File: config.mk
export PLATFORM = ihp-sg13g2
export DESIGN_NAME = sweep_peak_tracker
export DESIGN_NICKNAME = d
export VERILOG_FILES = /design/src/rtl/sweep_peak_tracker.sv
export SDC_FILE = /design/constraint.sdc
export NUM_CORES = 1
export LEC_CHECK = 0
export BUFFER_PORTS_ARGS = -buffer_cell sg13g2_buf_2
export CORE_ASPECT_RATIO = 1.1
export CORE_MARGIN = 20
export CORE_UTILIZATION = 40
export CTS_CLUSTER_SIZE = 8
export DETAILED_ROUTE_END_ITERATION = 10
export GPL_ROUTABILITY_DRIVEN = 1
export PLACE_DENSITY = 0.62
export SLEW_MARGIN = 15
export SYNTH_ARGS = -nofsm -noshare
export SYNTH_HDL_FRONTEND = slang
export SYNTH_SLANG_ARGS = --single-unit
File: constraint.sdc
create_clock -name CLK -period 1.55 [get_ports CLK]
set_input_delay 0.2325 -clock CLK [delete_from_list [all_inputs] [get_ports CLK]]
set_output_delay 0.2325 -clock CLK [all_outputs]
set_load 0.02 [all_outputs]
File: src/rtl/sweep_peak_tracker.sv
`default_nettype none
// +--------------------------------------------------------------------------+
// | Module      : sweep_peak_tracker                                         |
// | Description : Serpentine two-axis raster sweep with ADC req/valid        |
// |               sampling, peak tracking and park-on-peak.                  |
// | Revision    : 1.0 - initial release                                      |
// +--------------------------------------------------------------------------+
module sweep_peak_tracker #(
    parameter int POS_W   = 32,
    parameter int V_W     = 12,
    parameter int POS_MIN = 0,
    parameter int POS_MAX = 1000,
    parameter int STEP    = 50,
    parameter int SETTLE  = 16,
    parameter int HYST    = 0
) (
    input  logic             CLK,
    input  logic             RST,
    input  logic             START,
    input  logic             ABORT,
    input  logic             MODE,
    output logic             SAMPLE_REQ,
    input  logic             SAMPLE_VALID,
    input  logic [V_W-1:0]   SAMPLE,
    output logic [POS_W-1:0] POS_H,
    output logic [POS_W-1:0] POS_V,
    output logic [V_W-1:0]   MAX_V,
    output logic [POS_W-1:0] MAX_POS_H,
    output logic [POS_W-1:0] MAX_POS_V,
    output logic             BUSY,
    output logic             DONE,
    output logic [2:0]       STATE
);

    localparam logic [2:0] c_ST_IDLE    = 3'd0;
    localparam logic [2:0] c_ST_SETTLE  = 3'd1;
    localparam logic [2:0] c_ST_REQ     = 3'd2;
    localparam logic [2:0] c_ST_WAIT    = 3'd3;
    localparam logic [2:0] c_ST_EVAL    = 3'd4;
    localparam logic [2:0] c_ST_PARK    = 3'd5;
    localparam logic [2:0] c_ST_PSETTLE = 3'd6;

    localparam int                 c_CNT_W    = $clog2(SETTLE + 1);
    localparam logic [c_CNT_W-1:0] c_CNT_LOAD = c_CNT_W'(SETTLE);
    localparam logic [c_CNT_W-1:0] c_CNT_ONE  = c_CNT_W'(1);

    // One extra bit keeps the clamping arithmetic free of wrap-around.
    localparam logic [POS_W:0]   c_MIN_X  = (POS_W+1)'(POS_MIN);
    localparam logic [POS_W:0]   c_MAX_X  = (POS_W+1)'(POS_MAX);
    localparam logic [POS_W:0]   c_STEP_X = (POS_W+1)'(STEP);
    localparam logic [POS_W-1:0] c_MIN    = POS_W'(POS_MIN);
    localparam logic [POS_W-1:0] c_MAX    = POS_W'(POS_MAX);
    localparam logic [V_W:0]     c_HYST_X = (V_W+1)'(HYST);

    logic [2:0]         r_state;
    logic [2:0]         w_state_nxt;
    logic [POS_W-1:0]   r_pos_h;
    logic [POS_W-1:0]   r_pos_v;
    logic [V_W-1:0]     r_max_v;
    logic [POS_W-1:0]   r_max_pos_h;
    logic [POS_W-1:0]   r_max_pos_v;
    logic [V_W-1:0]     r_sample;
    logic [c_CNT_W-1:0] r_cnt;
    logic               r_first;
    logic               r_dir_up;
    logic               r_mode;

    logic [POS_W:0]     w_up_sum;
    logic [POS_W:0]     w_dn_dif;
    logic [POS_W:0]     w_v_sum;
    logic [POS_W-1:0]   w_h_up;
    logic [POS_W-1:0]   w_h_dn;
    logic [POS_W-1:0]   w_v_next;
    logic               w_row_end;
    logic               w_new_peak;
    logic               w_cnt_last;

    always_comb begin
        w_up_sum   = {1'b0, r_pos_h} + c_STEP_X;
        w_dn_dif   = {1'b0, r_pos_h} - c_STEP_X;
        w_v_sum    = {1'b0, r_pos_v} + c_STEP_X;
        w_h_up     = (w_up_sum > c_MAX_X) ? c_MAX : w_up_sum[POS_W-1:0];
        w_h_dn     = (w_dn_dif[POS_W] || (w_dn_dif < c_MIN_X)) ? c_MIN : w_dn_dif[POS_W-1:0];
        w_v_next   = (w_v_sum > c_MAX_X) ? c_MAX : w_v_sum[POS_W-1:0];
        w_row_end  = r_dir_up ? (r_pos_h == c_MAX) : (r_pos_h == c_MIN);
        w_new_peak = r_first || ({1'b0, r_sample} > ({1'b0, r_max_v} + c_HYST_X));
        w_cnt_last = (r_cnt <= c_CNT_ONE);
    end

    always_ff @(posedge CLK) begin
        if (RST) begin
            r_state <= c_ST_IDLE;
        end else begin
            r_state <= w_state_nxt;
        end
    end

    always_comb begin
        w_state_nxt = r_state;
        case (r_state)
            c_ST_IDLE: begin
                if (START) w_state_nxt = c_ST_SETTLE;
            end
            c_ST_SETTLE: begin
                if (ABORT)           w_state_nxt = c_ST_PARK;
                else if (w_cnt_last) w_state_nxt = c_ST_REQ;
            end
            c_ST_REQ: begin
                w_state_nxt = ABORT ? c_ST_PARK : c_ST_WAIT;
            end
            c_ST_WAIT: begin
                if (ABORT)             w_state_nxt = c_ST_PARK;
                else if (SAMPLE_VALID) w_state_nxt = c_ST_EVAL;
            end
            c_ST_EVAL: begin
                if (ABORT)                          w_state_nxt = c_ST_PARK;
                else if (!w_row_end)                w_state_nxt = c_ST_SETTLE;
                else if (!r_mode || r_pos_v == c_MAX) w_state_nxt = c_ST_PARK;
                else                                w_state_nxt = c_ST_SETTLE;
            end
            c_ST_PARK: begin
                w_state_nxt = c_ST_PSETTLE;
            end
            c_ST_PSETTLE: begin
                if (w_cnt_last) w_state_nxt = c_ST_IDLE;
            end
            default: w_state_nxt = c_ST_IDLE;
        endcase
    end

    always_ff @(posedge CLK) begin
        if (RST) begin
            r_pos_h     <= c_MIN;
            r_pos_v     <= c_MIN;
            r_max_v     <= '0;
            r_max_pos_h <= c_MIN;
            r_max_pos_v <= c_MIN;
            r_sample    <= '0;
            r_cnt       <= '0;
            r_first     <= 1'b0;
            r_dir_up    <= 1'b1;
            r_mode      <= 1'b0;
        end else begin
            case (r_state)
                c_ST_IDLE: begin
                    if (START) begin
                        r_pos_h     <= c_MIN;
                        r_pos_v     <= c_MIN;
                        r_max_v     <= '0;
                        r_max_pos_h <= c_MIN;
                        r_max_pos_v <= c_MIN;
                        r_first     <= 1'b1;
                        r_dir_up    <= 1'b1;
                        r_mode      <= MODE;
                        r_cnt       <= c_CNT_LOAD;
                    end
                end
                c_ST_SETTLE, c_ST_PSETTLE: begin
                    r_cnt <= r_cnt - c_CNT_ONE;
                end
                c_ST_WAIT: begin
                    if (SAMPLE_VALID) r_sample <= SAMPLE;
                end
                c_ST_EVAL: begin
                    // The peak update happens even when ABORT cuts the sweep short.
                    if (w_new_peak) begin
                        r_max_v     <= r_sample;
                        r_max_pos_h <= r_pos_h;
                        r_max_pos_v <= r_pos_v;
                        r_first     <= 1'b0;
                    end
                    r_cnt <= c_CNT_LOAD;
                    if (!ABORT) begin
                        if (!w_row_end) begin
                            r_pos_h <= r_dir_up ? w_h_up : w_h_dn;
                        end else if (r_mode && r_pos_v != c_MAX) begin
                            r_pos_v  <= w_v_next;
                            r_dir_up <= ~r_dir_up;
                        end
                    end
                end
                c_ST_PARK: begin
                    r_pos_h <= r_max_pos_h;
                    r_pos_v <= r_max_pos_v;
                    r_cnt   <= c_CNT_LOAD;
                end
                default: ;
            endcase
        end
    end

    assign SAMPLE_REQ = (r_state == c_ST_REQ);
    assign BUSY       = (r_state != c_ST_IDLE);
    assign DONE       = (r_state == c_ST_PSETTLE) && w_cnt_last && !RST;
    assign STATE      = r_state;
    assign POS_H      = r_pos_h;
    assign POS_V      = r_pos_v;
    assign MAX_V      = r_max_v;
    assign MAX_POS_H  = r_max_pos_h;
    assign MAX_POS_V  = r_max_pos_v;

endmodule
`default_nettype wire

File: ihp-sg13g2_excerpts/config.mk
# Excerpt of ihp-sg13g2/config.mk
# The design's config.mk overrides what is set with ?=.
export DONT_USE_CELLS += \
sg13g2_lgcp_1 \
sg13g2_sighold \
sg13g2_slgcp_1 \
sg13g2_dfrbp_2
export MIN_ROUTING_LAYER    ?= Metal2
export MAX_ROUTING_LAYER    ?= Metal5
File: ihp-sg13g2_excerpts/tech.lef
# Excerpt of ihp-sg13g2/lef/sg13g2_tech.lef
LAYER Metal2
  TYPE ROUTING ;
  DIRECTION VERTICAL ;
  PITCH 0.48 ;
  WIDTH 0.20 ;
END Metal2
LAYER Metal3
  TYPE ROUTING ;
  DIRECTION HORIZONTAL ;
  PITCH 0.42 ;
  WIDTH 0.20 ;
END Metal3
LAYER Metal4
  TYPE ROUTING ;
  DIRECTION VERTICAL ;
  PITCH 0.48 ;
  WIDTH 0.20 ;
END Metal4
LAYER Metal5
  TYPE ROUTING ;
  DIRECTION HORIZONTAL ;
  PITCH 0.42 ;
  WIDTH 0.20 ;
END Metal5
# Excerpt of ihp-sg13g2/lef/sg13g2_stdcell.lef
SITE CoreSite
  CLASS CORE ;
  SIZE 0.48 BY 3.78 ;
END CoreSite
File: ihp-sg13g2_excerpts/setRC.tcl
# Excerpt of ihp-sg13g2/setRC.tcl
# Resistance in kohm and capacitance in pF, per um of wire. Final timing uses extracted values instead.
set_layer_rc -layer Metal2 -resistance 2.53519E-03 -capacitance 1.69121E-04
set_layer_rc -layer Metal3 -resistance 1.54329E-03 -capacitance 1.82832E-04
set_layer_rc -layer Metal4 -resistance 6.31424E-04 -capacitance 1.66454E-04
set_layer_rc -layer Metal5 -resistance 6.84051E-04 -capacitance 8.57431E-05
set_wire_rc -signal -resistance 2.07259E-03 -capacitance 1.73072E-04
set_wire_rc -clock -resistance 2.48603E-03 -capacitance 1.44812E-04
File: ihp-sg13g2_excerpts/cells.lib
/* An excerpt, not the whole library; the values are those that the flow read. Cells: for some kinds
   of gate, the type with the most total area after synthesis (run 1). It also covers part of the
   worst setup path after layout (run 1). Some of that path's arcs have their delay table, in full.
   Other cells, attributes and tables are omitted. */
/* ihp-sg13g2/lib/sg13g2_stdcell_typ_1p20V_25C.lib */
library (sg13g2_stdcell_typ_1p20V_25C) {
  delay_model : table_lookup;
  capacitive_load_unit (1,pf);
  leakage_power_unit : "1pW";
  time_unit : "1ns";
  voltage_unit : "1V";
  nom_temperature : 25;
  nom_voltage : 1.2;
  operating_conditions (sg13g2_stdcell_typ_1p20V_25C) {
    process : 1;
    temperature : 25;
    voltage : 1.2;
  }
  lu_table_template (TIMING_DELAY_7x7ds1) {
    variable_1 : input_net_transition;
    variable_2 : total_output_net_capacitance;
  }
  cell (sg13g2_a21oi_1) {
    area : 9.072;
    cell_leakage_power : 114.477;
    pin (Y) {
      direction : "output";
      function : "!((A1*A2)+B1)";
      max_capacitance : 0.3;
    }
    pin (A1) {
      direction : "input";
      capacitance : 0.00301392;
    }
    pin (A2) {
      direction : "input";
      capacitance : 0.00304949;
    }
    pin (B1) {
      direction : "input";
      capacitance : 0.00287829;
    }
  }
  cell (sg13g2_buf_2) {
    area : 9.072;
    pin (X) {
      direction : "output";
      function : "A";
      max_capacitance : 0.6;
      timing () {
        related_pin : "A";
        timing_sense : positive_unate;
        timing_type : combinational;
        cell_rise (TIMING_DELAY_7x7ds1) {
          index_1 ("0.0186, 0.0966, 0.174, 0.3294, 0.6408, 1.263, 2.5074");
          index_2 ("0.001, 0.0468, 0.078, 0.1296, 0.216, 0.36, 0.6");
          values ( \
            "0.0560683, 0.126202, 0.169967, 0.241918, 0.362315, 0.562233, 0.895548", \
            "0.0935084, 0.164723, 0.20844, 0.280341, 0.400506, 0.601202, 0.934418", \
            "0.117733, 0.190429, 0.234213, 0.306203, 0.42641, 0.626761, 0.960431", \
            "0.152792, 0.229717, 0.272788, 0.344359, 0.46425, 0.664215, 0.997503", \
            "0.200937, 0.287749, 0.330368, 0.401223, 0.520785, 0.719891, 1.05289", \
            "0.26609, 0.368462, 0.411913, 0.48229, 0.601108, 0.800279, 1.13212", \
            "0.354724, 0.48041, 0.528316, 0.600564, 0.719995, 0.917843, 1.24889" \
          );
        }
      }
    }
    pin (A) {
      direction : "input";
      capacitance : 0.00261926;
    }
  }
  cell (sg13g2_dfrbpq_1) {
    area : 48.9888;
    cell_leakage_power : 510.516;
    pin (Q) {
      direction : "output";
      function : "IQ";
      max_capacitance : 0.3;
    }
    pin (CLK) {
      direction : "input";
      capacitance : 0.00276968;
    }
    pin (D) {
      direction : "input";
      capacitance : 0.00141962;
    }
    pin (RESET_B) {
      direction : "input";
      capacitance : 0.00508666;
    }
    ff (IQ,IQN) {
      clear : "RESET_B'";
      clocked_on : "CLK";
      next_state : "D";
    }
  }
  cell (sg13g2_nand2_1) {
    area : 7.2576;
    cell_leakage_power : 81.2456;
    pin (Y) {
      direction : "output";
      function : "!(A*B)";
      max_capacitance : 0.3;
    }
    pin (A) {
      direction : "input";
      capacitance : 0.00288593;
    }
    pin (B) {
      direction : "input";
      capacitance : 0.00297812;
    }
  }
  cell (sg13g2_nor3_1) {
    area : 9.072;
    cell_leakage_power : 95.0841;
    pin (Y) {
      direction : "output";
      function : "!(A+B+C)";
      max_capacitance : 0.3;
    }
    pin (A) {
      direction : "input";
      capacitance : 0.00301098;
    }
    pin (B) {
      direction : "input";
      capacitance : 0.00302226;
    }
    pin (C) {
      direction : "input";
      capacitance : 0.00289876;
    }
  }
  cell (sg13g2_nor4_2) {
    area : 21.7728;
    pin (Y) {
      direction : "output";
      function : "!(A+B+C+D)";
      max_capacitance : 0.6;
      timing () {
        related_pin : "C";
        timing_sense : negative_unate;
        timing_type : combinational;
        cell_rise (TIMING_DELAY_7x7ds1) {
          index_1 ("0.0186, 0.0966, 0.174, 0.3294, 0.6408, 1.263, 2.5074");
          index_2 ("0.001, 0.0468, 0.078, 0.1296, 0.216, 0.36, 0.6");
          values ( \
            "0.0914896, 0.366506, 0.550948, 0.855455, 1.36546, 2.2153, 3.6316", \
            "0.115165, 0.392629, 0.577629, 0.883228, 1.39341, 2.24354, 3.6603", \
            "0.13108, 0.416917, 0.602156, 0.908036, 1.41844, 2.26848, 3.6865", \
            "0.153907, 0.466131, 0.653109, 0.959166, 1.47017, 2.32141, 3.73868", \
            "0.184139, 0.555214, 0.753106, 1.06475, 1.57717, 2.42881, 3.84633", \
            "0.230443, 0.693614, 0.92144, 1.25852, 1.78741, 2.64101, 4.05772", \
            "0.308915, 0.898428, 1.17894, 1.57503, 2.16212, 3.05847, 4.48963" \
          );
        }
      }
    }
    pin (A) {
      direction : "input";
      capacitance : 0.00575888;
    }
    pin (B) {
      direction : "input";
      capacitance : 0.00571716;
    }
    pin (C) {
      direction : "input";
      capacitance : 0.00567206;
    }
    pin (D) {
      direction : "input";
      capacitance : 0.00553397;
    }
  }
  cell (sg13g2_o21ai_1) {
    area : 9.072;
    cell_leakage_power : 126.64;
    pin (Y) {
      direction : "output";
      function : "!((A1+A2)*B1)";
      max_capacitance : 0.3;
      timing () {
        related_pin : "A1";
        timing_sense : negative_unate;
        timing_type : combinational;
        cell_rise (TIMING_DELAY_7x7ds1) {
          index_1 ("0.0186, 0.0966, 0.174, 0.3294, 0.6408, 1.263, 2.5074");
          index_2 ("0.001, 0.0234, 0.039, 0.0648, 0.108, 0.18, 0.3");
          values ( \
            "0.0668415, 0.223627, 0.330984, 0.508018, 0.804765, 1.29807, 2.12143", \
            "0.0953483, 0.256032, 0.363672, 0.540956, 0.837477, 1.33134, 2.15476", \
            "0.113884, 0.283765, 0.391799, 0.569293, 0.86581, 1.36012, 2.18272", \
            "0.14018, 0.334521, 0.447091, 0.626565, 0.923634, 1.41808, 2.24234", \
            "0.177062, 0.419033, 0.545726, 0.737104, 1.04045, 1.5361, 2.35958", \
            "0.230108, 0.545586, 0.69841, 0.92049, 1.25197, 1.76604, 2.59242", \
            "0.311662, 0.729801, 0.929623, 1.20332, 1.59581, 2.17108, 3.04503" \
          );
        }
      }
    }
    pin (A1) {
      direction : "input";
      capacitance : 0.00337155;
    }
    pin (A2) {
      direction : "input";
      capacitance : 0.0033406;
    }
    pin (B1) {
      direction : "input";
      capacitance : 0.00320963;
    }
  }
}
* Word-level counts from Yosys, hierarchy flattened
Index checks and enable logic that the tools add are counted.
** Word-level totals
- Flip-flop bits (word level) :: 163
- Input bits :: 18
- Word-level logic and storage cells :: 101
- Output and inout bits :: 146
** Cells by class
- Equality and inequality tests :: 18
- Bitwise gates (word level) :: 1
- Mux-type cells :: 40
- Reductions and logical operators :: 23
- Add/sub/neg operators :: 4
- $lt $le $gt $ge :: 4
** Operator list (count)
- 32-bit 2-to-1 mux :: 12
- 32-bit one-hot mux with 3 select lines :: 2
- 32-bit one-hot mux with 2 select lines :: 2
- 32-bit by 6-bit adder with 33-bit output, second input constant :: 2
- 33-bit by 10-bit > comparator with 1-bit output, second input constant :: 2
- 32-bit by 10-bit equality test with 1-bit output, second input constant :: 2
- 32-bit by 6-bit subtractor with 33-bit output, second input constant :: 1
- 32-bit logical NOT :: 1
- 32-bit by 10-bit inequality test with 1-bit output, second input constant :: 1
- 3-bit 2-to-1 mux :: 10
- 12-bit 2-to-1 mux :: 2
- 12-bit one-hot mux with 2 select lines :: 1
- 3-bit one-hot mux with 7 select lines :: 1
- 5-bit one-hot mux with 3 select lines :: 1
- 2-bit inequality test, second input constant :: 7
- 12-bit > comparator :: 1
- 5-bit AND reduction :: 2
- 3-bit equality test, second input constant :: 3
- 3-bit nonzero test :: 3
- 4-bit AND reduction :: 2
- 3-bit by 2-bit equality test with 1-bit output, second input constant :: 2
- 1-bit 2-to-1 mux :: 6
- 3-bit inequality test, second input constant :: 2
- 2-bit AND reduction :: 3
- 13 further kinds :: 19

* Depth between registers and ports, before layout
Gate-level depths: netlist (run 1).
- Word-level depth :: 7
- Depth in mapped cells :: 12
- Gate-level depth less buffers :: 7

* Least setup slack after synthesis (run 1)
Ideal clock, no wire load.
- Kind :: register to register
- Start :: reg r_pos_h[8] (netlist: POS_H[8])
- End :: reg r_pos_v[2] (netlist: POS_V[2])
- Buffers on the path :: 4
- Library setup time :: 0.126 ns
- Data required time :: 1.424 ns
- Setup slack :: -0.100 ns
- Stages on the path, launching flop included :: 12
- Arrival time :: 1.524 ns
- Period minus slack after synthesis :: 1.650 ns
- Cells stage by stage :: dfrbpq_1 buf_8 nand4_1 nor4_2 o21ai_1 or4_1 buf_4 a21o_2 buf_16 buf_16 o21ai_1 a21oi_1
** On the way
- Word-level cells in the longest chain between the ends :: 4
- Elaborated cells between the ends (all ways) :: 5
- Classes of those cells :: 2 x eq/ne; 1 x mux; 2 x reduce/logical
** RTL lines
- start: declaration :: RTL line 57 : logic [POS_W-1:0] r_pos_h;
- start signal: assignment :: RTL line 133 : r_pos_h <= c_MIN;
- start signal: assignment :: RTL line 147 : r_pos_h <= c_MIN;
- start signal: assignment :: RTL line 175 : r_pos_h <= r_dir_up ? w_h_up : w_h_dn;
- 32-bit by 10-bit equality test with 1-bit output or 32-bit logical NOT (tied branches) :: RTL line 85 : w_row_end = r_dir_up ? (r_pos_h == c_MAX) : (r_pos_h == c_MIN);
- 1-bit 2-to-1 mux (*) :: RTL line 85
- 2-bit inequality test (no line) (*)
- 5-bit AND reduction (no line) (*)
- end signal: assignment :: RTL line 134 : r_pos_v <= c_MIN;
- end signal: assignment :: RTL line 148 : r_pos_v <= c_MIN;
- end signal: assignment :: RTL line 177 : r_pos_v <= w_v_next;
- end: declaration :: RTL line 58 : logic [POS_W-1:0] r_pos_v;
Mark *: on every way between the ends. The rest lies on a longest branch, timed or not.
A chain may end at the register's enable or synchronous reset.

* Final worst setup path (run 1)
- Start :: reg r_pos_h[12] (netlist: POS_H[12])
- End :: reg r_pos_h[25] (netlist: POS_H[25])
** On the way
- Word-level cells in the longest chain between the ends :: 7
- Elaborated cells between the ends (all ways) :: 14
- Classes of those cells :: 2 x add/sub; 1 x order compare; 2 x eq/ne; 7 x mux; 2 x reduce/logical
** RTL lines
- 32-bit by 6-bit adder with 33-bit output :: RTL line 79 : w_up_sum = {1'b0, r_pos_h} + c_STEP_X;
- 33-bit by 10-bit > comparator with 1-bit output :: RTL line 82 : w_h_up = (w_up_sum > c_MAX_X) ? c_MAX : w_up_sum[POS_W-1:0];
- 32-bit 2-to-1 mux :: RTL line 82
- 32-bit 2-to-1 mux :: RTL line 175
- 32-bit 2-to-1 mux :: RTL line 174 : if (!w_row_end) begin
- 32-bit 2-to-1 mux :: RTL line 173 : if (!ABORT) begin
- 32-bit one-hot mux with 3 select lines :: RTL line 144 : case (r_state)
Parallel ways exist; a longest one is shown, timed or not. The select of a mux whose other input is x is not followed.

* Cells and area after synthesis (run 1), for the excerpt's cell types
** Instances and area
- dfrbpq_1 :: count 163, total area 7985.2 µm²
- a21oi_1 :: count 148, total area 1342.7 µm²
- o21ai_1 :: count 137, total area 1242.9 µm²
- nor3_1 :: count 128, total area 1161.2 µm²
- nand2_1 :: count 149, total area 1081.4 µm²
- buf_2 :: count 52, total area 471.7 µm²
- nor4_2 :: count 7, total area 152.4 µm²
- types not in the excerpt (30) :: count 762, total area 7308.4 µm²
- all cells :: count 1546, total area 20745.8 µm²

* Slew, load and delay along the final worst setup path (run 1)
Extracted parasitics: loads include the wires, and delays are computed at the effective capacitance, not at the whole load.
** Launch
- Kind :: register to register
- Clock arrival at the launching flip-flop :: 0.3743 ns
** Arc by arc
- dfrbpq_2 :: arc CLK->Q, edge in and out rise->fall, input wire delay 0.0000 ns, input transition 0.0275 ns, load capacitance 0.0152 pF, cell delay 0.1903 ns
- nor4_2 :: arc A->Y, edge in and out fall->rise, input wire delay 0.0001 ns, input transition 0.0362 ns, load capacitance 0.0120 pF, cell delay 0.1830 ns
- buf_1 :: arc A->X, edge in and out rise->rise, input wire delay 0.0002 ns, input transition 0.1585 ns, load capacitance 0.0088 pF, cell delay 0.1230 ns
- nand3_1 :: arc C->Y, edge in and out rise->fall, input wire delay 0.0001 ns, input transition 0.0485 ns, load capacitance 0.0133 pF, cell delay 0.1426 ns
- buf_1 :: arc A->X, edge in and out fall->fall, input wire delay 0.0002 ns, input transition 0.1313 ns, load capacitance 0.0065 pF, cell delay 0.1085 ns
- nor4_2 :: arc C->Y, edge in and out fall->rise, input wire delay 0.0000 ns, input transition 0.0328 ns, load capacitance 0.0154 pF, cell delay 0.1822 ns
- a21o_2 :: arc A1->X, edge in and out rise->rise, input wire delay 0.0002 ns, input transition 0.1850 ns, load capacitance 0.0424 pF, cell delay 0.2258 ns
- buf_2 :: arc A->X, edge in and out rise->rise, input wire delay 0.0003 ns, input transition 0.1025 ns, load capacitance 0.0103 pF, cell delay 0.1098 ns
- buf_8 :: arc A->X, edge in and out rise->rise, input wire delay 0.0001 ns, input transition 0.0352 ns, load capacitance 0.0182 pF, cell delay 0.0706 ns
- nor2_2 :: arc B->Y, edge in and out rise->fall, input wire delay 0.0001 ns, input transition 0.0231 ns, load capacitance 0.0042 pF, cell delay 0.0250 ns
- o21ai_1 :: arc A1->Y, edge in and out fall->rise, input wire delay 0.0000 ns, input transition 0.0247 ns, load capacitance 0.0077 pF, cell delay 0.1161 ns
- a21oi_2 :: arc A1->Y, edge in and out rise->fall, input wire delay 0.0001 ns, input transition 0.1090 ns, load capacitance 0.0056 pF, cell delay 0.0781 ns
** At the end point
- Arrival time :: 1.9308 ns
- Data required time :: 1.7998 ns
- Setup slack :: -0.1310 ns

==> results of run 1 <==
[power breakdown]
| part | total [mW] | switching, mW | internal (mW) |
|---|---|---|---|
| sequential | 5.85 | 0.0477 | 5.81 |
| combinational | 1.55 | 0.913 | 0.633 |
| clock | 4.57 | 1.48 | 3.08 |
[layer usage]
layer	wire length, µm	global-route usage [%]	vias to the layer above
Metal5	49	0	-
Metal3	26800	17.5	529
Metal4	3100	0.0546	6
Metal2	28700	25.5	6131
Metal1	-	-	6697
[worst max-delay path, cell delays in order, from the launching register on]
cell,delay [ns]
dfrbpq_2,0.19
nor4_2,0.18
buf_1,0.12
nand3_1,0.14
buf_1,0.11
nor4_2,0.18
a21o_2,0.23
buf_2,0.11
buf_8,0.07
nor2_2,0.02
o21ai_1,0.12
a21oi_2,0.08
[worst max path at each step]
stage	startpoint	end	depth (start not counted)
final	POS_H[12]$_SDFFE_PP0P_	POS_H[25]$_SDFFE_PP0P_	11
after global routing	POS_H[20]$_SDFFE_PP0P_	POS_H[6]$_SDFFE_PP0P_	10
after CTS	POS_H[22]$_SDFFE_PP0P_	POS_V[26]$_SDFFE_PP0P_	10
after detailed placement	POS_V[9]$_SDFFE_PP0P_	POS_V[8]$_SDFFE_PP0P_	8
after global placement	POS_V[9]$_SDFFE_PP0P_	POS_V[5]$_SDFFE_PP0P_	8
after floorplan	POS_H[18]$_SDFFE_PP0P_	POS_V[2]$_SDFFE_PP0P_	11
[metrics by stage]
stage | cells | power (mW) | utilization (%)
CTS | 2146 | 11.9 | 52.9
detailed placement | 2081 | 7.26 | 49.3
floorplan | 1708 | 6.77 | -
global route | 2167 | 12.3 | 54.3
global placement | 2080 | 7.24 | 49.3
finish | 2167 | 12.0 | 54.3
[cells by family after synthesis]
logic type	after synthesis	share of synthesized area (%)
compound gates	376	17.8
xor+xnor	11	0.770
buf+inv	209	8.83
flops	163	38.5
mux	2	0.175
other cells	1	0.0350
simple gates	784	33.9
[layout by cell type, fill, tap and decap left out, types with 23 or more instances in the layout]
cell	instances
nand3_1	93
nor3_1	127
nand2b_1	32
buf_1	257
o21ai_1	137
and2_1	66
tiehi	163
inv_1	38
buf_8	62
a21oi_1	136
buf_16	23
a221oi_1	24
buf_2	268
nor2_1	131
nand2_1	147
a22oi_1	49
nand4_1	93
dfrbpq_1	147
[registers in the layout, summed over array words and instances, names as in the netlist]
| register | flops |
|---|---|
| MAX_POS_H | 32 |
| MAX_POS_V | 32 |
| POS_H | 32 |
| POS_V | 32 |
| MAX_V | 12 |
| r_sample | 12 |
| r_cnt | 5 |
| STATE | 3 |
| r_dir_up | 1 |
| r_first | 1 |
| r_mode | 1 |
[final cells by class]
type,instances,area share (%)
inverter,35,0.690
multi-input combinational,1173,40.3
timing repair buffer,579,20.2
sequential,163,29.0
clock buffer,51,5.50
tie,163,4.28
clock inverter,3,0.0591
[what timing repair did]
action                                  CTS  global route
pin swaps                                23            68
setup buffers                            12            24
endpoints found under the setup margin   82           141
resized for setup                        34           112
cloned                                    0             0
==> flow_metrics.env, run 1 <==
export IMPL_drv_slew=0
export IMPL_synth_area_leaders="dfrbpq_1 (38%), a21oi_1 (6.5%), o21ai_1 (6.0%)"
export IMPL_period_minus_slack_ns=1.68
export IMPL_cts_inserted_buffers=49
export IMPL_worst_endpoint_arrival_ns=1.93
export IMPL_well_tap_count=0
export IMPL_grt_pass1_wl_mm=89.1
export IMPL_worst_skew_pair_late_latency_ns=0.38
export IMPL_worst_r2r_endpoint="POS_H[25]$_SDFFE_PP0P_"
export IMPL_max_cap_viol_count=0
export IMPL_detail_route_wl_per_cell_um=27.1
export IMPL_drive_gt1_share_pct=20.5
export IMPL_top_count_cell_post_synth="dfrbpq_1"
export IMPL_die_height_um=279
export IMPL_drc=0
export IMPL_max_clock_freq_ghz=0.595
export IMPL_n_antenna_cell=0
export IMPL_synth_yosys_seq_area_share_pct=38.5
export IMPL_crit_path_max_fanout=5
export IMPL_worstSetupEndpointType="flop"
export IMPL_worst_ir_drop_vdd_v=0.00791
export IMPL_failed_checks="max-fanout violations, negative setup slack"
export IMPL_multiInputGateArea_um2=11100
export IMPL_crit_type="reg2reg"
export IMPL_final_wl_mm=58.7
export IMPL_final_cell_area_um2=27600
export IMPL_grt_setup_unrepaired="yes"
export IMPL_clockBufferDepth=3
export IMPL_fp_dieW_um=257
export IMPL_clock_root_buffer_master="buf_8"
export IMPL_routed_via_density=6.17
export IMPL_synthesis_instances=1546
export IMPL_fin_crit_sh_pct=108
export IMPL_synth_area_leader_cell="dfrbpq_1"
export IMPL_netlist_cell_type_count=37
export IMPL_area_sequential_um2=8010
export IMPL_global_route_overflow_total=0
export IMPL_timing_hold_worst_path_depth=3
export IMPL_worst_setup_hold_path_clk_slew_ns=0.03
export IMPL_avgSynthCellArea_um2=13.4
export IMPL_cp_data_required_time_ns=1.80
export IMPL_worst_r2r_setup_slack_ns=-0.13
export IMPL_synth_to_final_area_change_pct=33.2
export IMPL_placement_setup_worst_slack_ns=-0.136
export IMPL_ys_dominant_reg_cell="dfrbpq_1"
export IMPL_cts_hold_buf=0
export IMPL_grt_max_degree=17
export IMPL_antenna_left=0
export IMPL_cts_htree_levels=5
export IMPL_track_usage_pct=10.6
export IMPL_worstReg2RegStart="POS_H[12]$_SDFFE_PP0P_"
export IMPL_run_status="finished with violations"
export IMPL_synthesis_yosys_warnings=1
export IMPL_dpl_instance_area_um2=25100
export IMPL_tightestPinTransition_ns=0.290
export IMPL_max_fanout_violation_count=1
export IMPL_drtIter0Drc=818
export IMPL_first_global_vias=13000
export IMPL_cp_start_kind="flop"
export IMPL_fp_row_count=62
export IMPL_worst_clock_skew_ns=0.00963
export IMPL_hold_path_class="in2reg"
export IMPL_filler_cell_count=3017
export IMPL_tritoncts="built"
export IMPL_final_nets=2182
export IMPL_dp_final_hpwl_mm=46.4
export IMPL_numClockSinks=163
export IMPL_postSynthRegisterBits=163
export IMPL_hold_end="r_sample[4]$_SDFFE_PP0P_"
export IMPL_initial_core_util_pct=40.8
export IMPL_gp_congestion=0.520
export IMPL_portBuffers=163
export IMPL_antenna_found_initial=0
export IMPL_dr_pass1_iters=5
export IMPL_hold_path_startpoint="SAMPLE[4]"
export IMPL_power_density_cell_area_nw_per_um2=433
export IMPL_fin_tns_setup_ns=-5.31
export IMPL_worst_hold_slack_after_final_layout_ns=0.0285
export IMPL_netlist_top_cells_count="dfrbpq_1 (163), nand2_1 (149), a21oi_1 (148)"
export IMPL_cellLeakagePower_nw=1600
export IMPL_netlist_area_leader_share_pct=38.5
export IMPL_finalHoldViolations=0
export IMPL_worst_slew_margin_rel_pct=88.4
export IMPL_final_worst_setup_slack_ns=-0.131
export IMPL_timing_final_setup_violations=63
export IMPL_area_of_the_core_um2=50800
export IMPL_reg2reg_depth=11
export IMPL_route_vias_total=13400
export IMPL_ios=164
export IMPL_syn_cell_area_um2=20700
export IMPL_design_die_area_um2=71700
No activity file was read; power rests on OpenSTA's default activity.
==> inputs of run 2 (changes only) <==
--- a/config.mk
+++ b/config.mk
@@ -13,7 +13,7 @@
 export DETAILED_ROUTE_END_ITERATION = 10
 export GPL_ROUTABILITY_DRIVEN = 1
 export PLACE_DENSITY = 0.62
-export SLEW_MARGIN = 15
+export RECOVER_POWER = 50
 export SYNTH_ARGS = -nofsm -noshare
 export SYNTH_HDL_FRONTEND = slang
 export SYNTH_SLANG_ARGS = --single-unit
==> flow_metrics.env, run 2 (synthesis results as in run 1) <==
export IMPL_run_status="finished with violations"
export IMPL_failed_checks="max-fanout violations, negative setup slack"
export IMPL_final_wl_mm=58.6
export IMPL_worst_setup_hold_path_clk_slew_ns=0.03
export IMPL_most_common_cell_after_layout_fill_and_taps_aside="buf_1"
export IMPL_grt_max_degree=17
export IMPL_max_cap_viol_count=0
export IMPL_slowest_stage="a21o_2"
export IMPL_routed_via_density=6.19
export IMPL_dp_final_hpwl_mm=46.4
export IMPL_first_global_vias=13000
export IMPL_fin_tns_setup_ns=-5.85
export IMPL_worst_r2r_endpoint="POS_H[25]$_SDFFE_PP0P_"
export IMPL_cts_htree_levels=5
export IMPL_max_fanout_violation_count=1
export IMPL_worst_ir_drop_vdd_v=0.00790
export IMPL_worstReg2RegStart="POS_H[12]$_SDFFE_PP0P_"
export IMPL_metal2Wirelength_mm=28.7
export IMPL_cts_inserted_buffers=49
export IMPL_initial_core_util_pct=40.8
export IMPL_cp_data_required_time_ns=1.80
export IMPL_worst_clock_skew_ns=0.00945
export IMPL_cp_slowest_stage_delay_ns=0.23
export IMPL_filler_cell_count=3074
export IMPL_synth_to_final_area_change_pct=32.1
export IMPL_detail_route_wl_per_cell_um=27.0
export IMPL_cts_hold_buf=0
export IMPL_reg2reg_depth=11
export IMPL_placement_setup_worst_slack_ns=-0.136
export IMPL_design_die_area_um2=71700
export IMPL_fp_dieW_um=257
export IMPL_well_tap_count=0
export IMPL_drtIter0Drc=897
export IMPL_global_route_overflow_total=0
export IMPL_power_density_cell_area_nw_per_um2=437
export IMPL_worstSetupEndpointType="flop"
export IMPL_period_minus_slack_ns=1.70
export IMPL_top_layer_used="Metal5"
export IMPL_antenna_found_initial=0
export IMPL_gp_congestion=0.520
export IMPL_mostFrequentLayoutCells="buf_1 (371), tiehi (163), buf_2 (155)"
export IMPL_hold_path_class="in2reg"
export IMPL_tritoncts="built"
export IMPL_worst_endpoint_arrival_ns=1.95
export IMPL_fp_row_count=62
export IMPL_timing_final_setup_violations=86
export IMPL_fin_crit_sh_pct=110
export IMPL_worstPathCellList="nor4_2 -> buf_1 -> nand3_1 -> buf_1 -> nor4_2 -> a21o_2 -> buf_2 -> buf_8 -> nor2_2 -> o21ai_1 -> a21oi_2"
export IMPL_crit_type="reg2reg"
export IMPL_tightestPinTransition_ns=0.292
export IMPL_n_antenna_cell=0
export IMPL_antenna_left=0
export IMPL_hold_path_startpoint="SAMPLE[4]"
export IMPL_worst_slew_margin_rel_pct=88.4
export IMPL_hold_end="r_sample[4]$_SDFFE_PP0P_"
export IMPL_worst_skew_pair_late_latency_ns=0.38
export IMPL_final_worst_setup_slack_ns=-0.153
export IMPL_dr_pass1_iters=5
export IMPL_worst_r2r_setup_slack_ns=-0.15
export IMPL_drc=0
export IMPL_clockBufferDepth=3
export IMPL_ios=164
export IMPL_final_nets=2182
export IMPL_grt_setup_unrepaired="yes"
export IMPL_drv_slew=0
export IMPL_metal3RoutedLength_mm=26.9
export IMPL_cp_start_kind="flop"
export IMPL_route_vias_total=13400
export IMPL_max_clock_freq_ghz=0.587
export IMPL_die_height_um=279
export IMPL_drive_gt1_share_pct=15.2
export IMPL_numClockSinks=163
export IMPL_grt_pass1_wl_mm=89.1
export IMPL_cellLeakagePower_nw=1600
export IMPL_finalHoldViolations=0
export IMPL_final_util_pct=53.9
export IMPL_clock_root_buffer_master="buf_8"
export IMPL_area_of_the_core_um2=50800
export IMPL_timing_hold_worst_path_depth=3
export IMPL_portBuffers=163
export IMPL_crit_path_max_fanout=5
export IMPL_track_usage_pct=10.6
export IMPL_routed_wl_metal4_mm=2.93
run 2: critical path: cells and delay by family, from the launching register on:
family | cells | cell delay, ns
DFF | 1 | 0.19
AOI/OAI and AO/OA | 3 | 0.43
buffers and inverters | 4 | 0.41
and+or+nand+nor | 4 | 0.54
run 2: stage by stage:
step	power [mW]	hold WS [ns]	cell area, µm²	instances
floorplan	6.77	0.276	22000	1708
global placement	7.24	0.290	25100	2080
detailed placement	7.26	0.297	25100	2081
CTS	11.9	0.00955	26900	2146
global route	12.3	0.000969	27400	2167
finish	12.0	0.0289	27400	2167
run 2: power breakdown:
| group | total, mW | switching [mW] | internal [mW] |
|---|---|---|---|
| registers | 5.85 | 0.0470 | 5.81 |
| logic | 1.54 | 0.916 | 0.624 |
| clock network | 4.57 | 1.49 | 3.08 |
| total | 12.0 | 2.45 | 9.51 |
run 2: how the worst max path moves through the flow:
stage	start	to	slack, ns	depth (start not counted)
3_3_place_gp	POS_V[9]$_SDFFE_PP0P_	POS_V[5]$_SDFFE_PP0P_	-0.18	8
6_report	POS_H[12]$_SDFFE_PP0P_	POS_H[25]$_SDFFE_PP0P_	-0.15	11
3_5_place_dp	POS_V[9]$_SDFFE_PP0P_	POS_V[8]$_SDFFE_PP0P_	-0.14	8
2_1_floorplan	POS_H[18]$_SDFFE_PP0P_	POS_V[2]$_SDFFE_PP0P_	-0.01	11
4_1_cts	POS_H[22]$_SDFFE_PP0P_	POS_V[26]$_SDFFE_PP0P_	-0.07	10
5_1_grt	POS_H[20]$_SDFFE_PP0P_	POS_H[6]$_SDFFE_PP0P_	-0.22	10
run 2: what timing repair did:
item / 4_1_cts / 5_1_grt
setup endpoints to repair: 82 / 141
setup buffers: 12 / 24
gates resized for setup: 34 / 112
pin swaps: 23 / 68
run 2: layout make-up:
type                    instances  area, µm²  share of cell area, %
multi-input cells            1173      11100                   40.6
repair buffers                579       5360                   19.6
flip-flops and latches        163       8010                   29.2
inverters                      35        191                  0.695
clock buffers                  51       1520                   5.54
tie cells                     163       1180                   4.32
clock inverters                 3       16.3                 0.0596
run 2: metal layers:
layer	vias up	global-route usage, %
Metal5	-	0
Metal3	534	17.5
Metal1	6696	-
Metal4	7	0.0546
Metal2	6183	25.5
==> inputs of run 3 (changes only) <==
--- a/config.mk
+++ b/config.mk
@@ -7,7 +7,6 @@
 export LEC_CHECK = 0
 export BUFFER_PORTS_ARGS = -buffer_cell sg13g2_buf_2
 export CORE_ASPECT_RATIO = 1.1
-export CORE_MARGIN = 20
 export CORE_UTILIZATION = 40
 export CTS_CLUSTER_SIZE = 8
 export DETAILED_ROUTE_END_ITERATION = 10
==> flow_metrics.env, run 3 (synthesis results as in run 1) <==
export IMPL_worst_ir_drop_vdd_v=0.0162
export IMPL_fp_dieW_um=252
export IMPL_antenna_left=0
export IMPL_global_route_overflow_total=0
export IMPL_dr_pass1_iters=5
export IMPL_metal3RoutedLength_mm=26.8
export IMPL_track_usage_pct=11.0
export IMPL_grt_max_degree=17
export IMPL_routed_wl_metal4_mm=3.12
export IMPL_fin_cells=2161
export IMPL_worstSetupEndpointType="flop"
export IMPL_post_place_cells=2070
export IMPL_relative_contribution_of_combinational_cells_to_total_power_pct=13.5
export IMPL_antenna_found_initial=0
export IMPL_n_antenna_cell=0
export IMPL_drv_slew=0
export IMPL_drc=0
export IMPL_initial_core_util_pct=40.9
export IMPL_drtIter0Drc=950
export IMPL_most_common_cell_after_layout_fill_and_taps_aside="buf_1"
export IMPL_first_global_vias=13100
export IMPL_fin_crit_sh_pct=108
export IMPL_filler_cell_count=2982
export IMPL_routed_via_density=6.22
export IMPL_cellLeakagePower_nw=1600
export IMPL_internal_power_mw=9.60
export IMPL_worst_skew_pair_late_latency_ns=0.38
export IMPL_metal2Wirelength_mm=29.3
export IMPL_well_tap_count=0
export IMPL_crit_type="reg2reg"
export IMPL_dpl_instance_area_um2=25200
export IMPL_tritoncts="built"
export IMPL_drive_gt1_share_pct=15.0
export IMPL_cts_htree_levels=5
export IMPL_period_minus_slack_ns=1.67
export IMPL_detail_route_wl_per_cell_um=27.4
export IMPL_max_clock_freq_ghz=0.599
export IMPL_portBuffers=163
export IMPL_fp_row_count=62
export IMPL_cp_start_kind="flop"
export IMPL_hold_path_class="in2reg"
export IMPL_grt_setup_unrepaired="yes"
export IMPL_worst_setup_hold_path_clk_slew_ns=0.03
export IMPL_finalHoldViolations=0
export IMPL_worst_slew_margin_rel_pct=89.2
export IMPL_synth_to_final_area_change_pct=33.3
export IMPL_cp_data_required_time_ns=1.80
export IMPL_worst_endpoint_arrival_ns=1.92
export IMPL_clock_root_buffer_master="buf_8"
export IMPL_ios=164
export IMPL_max_cap_viol_count=0
export IMPL_dp_final_hpwl_mm=46.1
export IMPL_run_status="finished with violations"
export IMPL_sw_power_mw=2.51
export IMPL_grt_pass1_wl_mm=90.4
export IMPL_part_of_the_power_in_registers_pct=48.3
export IMPL_clock_power_share_pct=38.1
export IMPL_design_die_area_um2=69100
export IMPL_switching_share_pct=20.7
export IMPL_clockBufferDepth=3
export IMPL_failed_checks="max-fanout violations, negative setup slack"
export IMPL_final_nets=2174
export IMPL_mostFrequentLayoutCells="buf_1 (355), tiehi (163), nand2_1 (148)"
export IMPL_final_worst_setup_slack_ns=-0.121
export IMPL_die_height_um=274
export IMPL_area_of_the_core_um2=50700
export IMPL_crit_path_max_fanout=8
export IMPL_tightestPinTransition_ns=0.271
export IMPL_max_fanout_violation_count=1
export IMPL_worst_clock_skew_ns=0.0141
export IMPL_timing_final_setup_violations=61
export IMPL_gp_congestion=0.509
export IMPL_final_cell_area_um2=27700
export IMPL_numClockSinks=163
export IMPL_placement_setup_worst_slack_ns=-0.290
export IMPL_power_density_cell_area_nw_per_um2=438
export IMPL_cts_inserted_buffers=49
export IMPL_route_vias_total=13400
export IMPL_final_wl_mm=59.3
-- run 3: changes by cell type in the layout (fill, tap and decap cells not counted), moves of 4 or more --
cell / before / now
buf_1: 371 / 355
buf_2: 155 / 139
buf_4: 19 / 24
buf_8: 62 / 77
dlygate4sd3_1: 0 / 5
nor2_1: 131 / 135
nor2_2: 8 / 4
-- run 3: path summary, 6_finish.rpt --
kind	slack, ns	startpoint	to	depth (start not counted)
worst min-delay path	0.03	SAMPLE[4]	r_sample[4]$_SDFFE_PP0P_	3
worst max-delay path	-0.12	POS_H[12]$_SDFFE_PP0P_	POS_H[12]$_SDFFE_PP0P_	11
worst max register to register	-0.12	POS_H[12]$_SDFFE_PP0P_	POS_H[12]$_SDFFE_PP0P_	11
worst min register to register	0.30	r_cnt[4]$_SDFFE_PP0P_	r_cnt[4]$_SDFFE_PP0P_	2
-- run 3: per-layer routing --
layer / share of wire (%) / vias up / track usage, %
Metal2: 49 / 6166 / 26.9
Metal5: 0.047 / - / 0
Metal3: 45 / 584 / 17.8
Metal1: - / 6685 / -
Metal4: 5.3 / 6 / 0.211
-- run 3: cell type report --
| class | instances | area, µm² | share of cell area, % |
|---|---|---|---|
| clock buffer | 53 | 1530 | 5.54 |
| clock inverter | 3 | 16.3 | 0.0591 |
| inverter | 35 | 196 | 0.709 |
| multi-input combinational | 1173 | 11100 | 40.0 |
| sequential | 163 | 8010 | 29.0 |
| tie | 163 | 1180 | 4.28 |
| timing repair buffer | 571 | 5640 | 20.4 |
-- run 3: power groups by stage --
stage | logic [mW] | clock network, mW | registers, mW
final | 1.64 | 4.62 | 5.85
after global routing | 1.77 | 4.85 | 5.86
after CTS | 1.52 | 4.65 | 5.85
after detailed placement | 1.41 | 0 | 5.90
after global placement | 1.40 | 0 | 5.90
after floorplan | 0.854 | 0 | 5.92
-- run 3: stage by stage --
stage          power (mW)  TNS, ns  utilization (%)  hold slack, ns
2_1_floorplan        6.77  -0.0653                -           0.276
3_3_place_gp         7.30    -2.74             49.6           0.290
3_5_place_dp         7.31    -7.08             49.7           0.301
4_1_cts              12.0    -2.48             53.8        0.000279
5_1_grt              12.5   -11.34             54.5        -0.00205
6_report             12.1    -4.36             54.5          0.0332
-- run 3: what timing repair did --
item	CTS	global route
setup endpoints to repair	103	141
endpoints found under the hold margin	2	3
setup buffers	15	16
hold buffers	2	3
gates resized for setup	40	92
gates cloned	0	0
pin swaps	43	54
-- run 3: worst max-delay path: stages (launching register included) --
cell      delay [ns]
dfrbpq_2        0.19
nor4_2          0.18
buf_1           0.12
nand3_1         0.11
buf_2           0.10
nor4_2          0.20
a21oi_2         0.15
buf_8           0.13
buf_16          0.09
and2_1          0.07
o21ai_1         0.11
a21oi_1         0.09
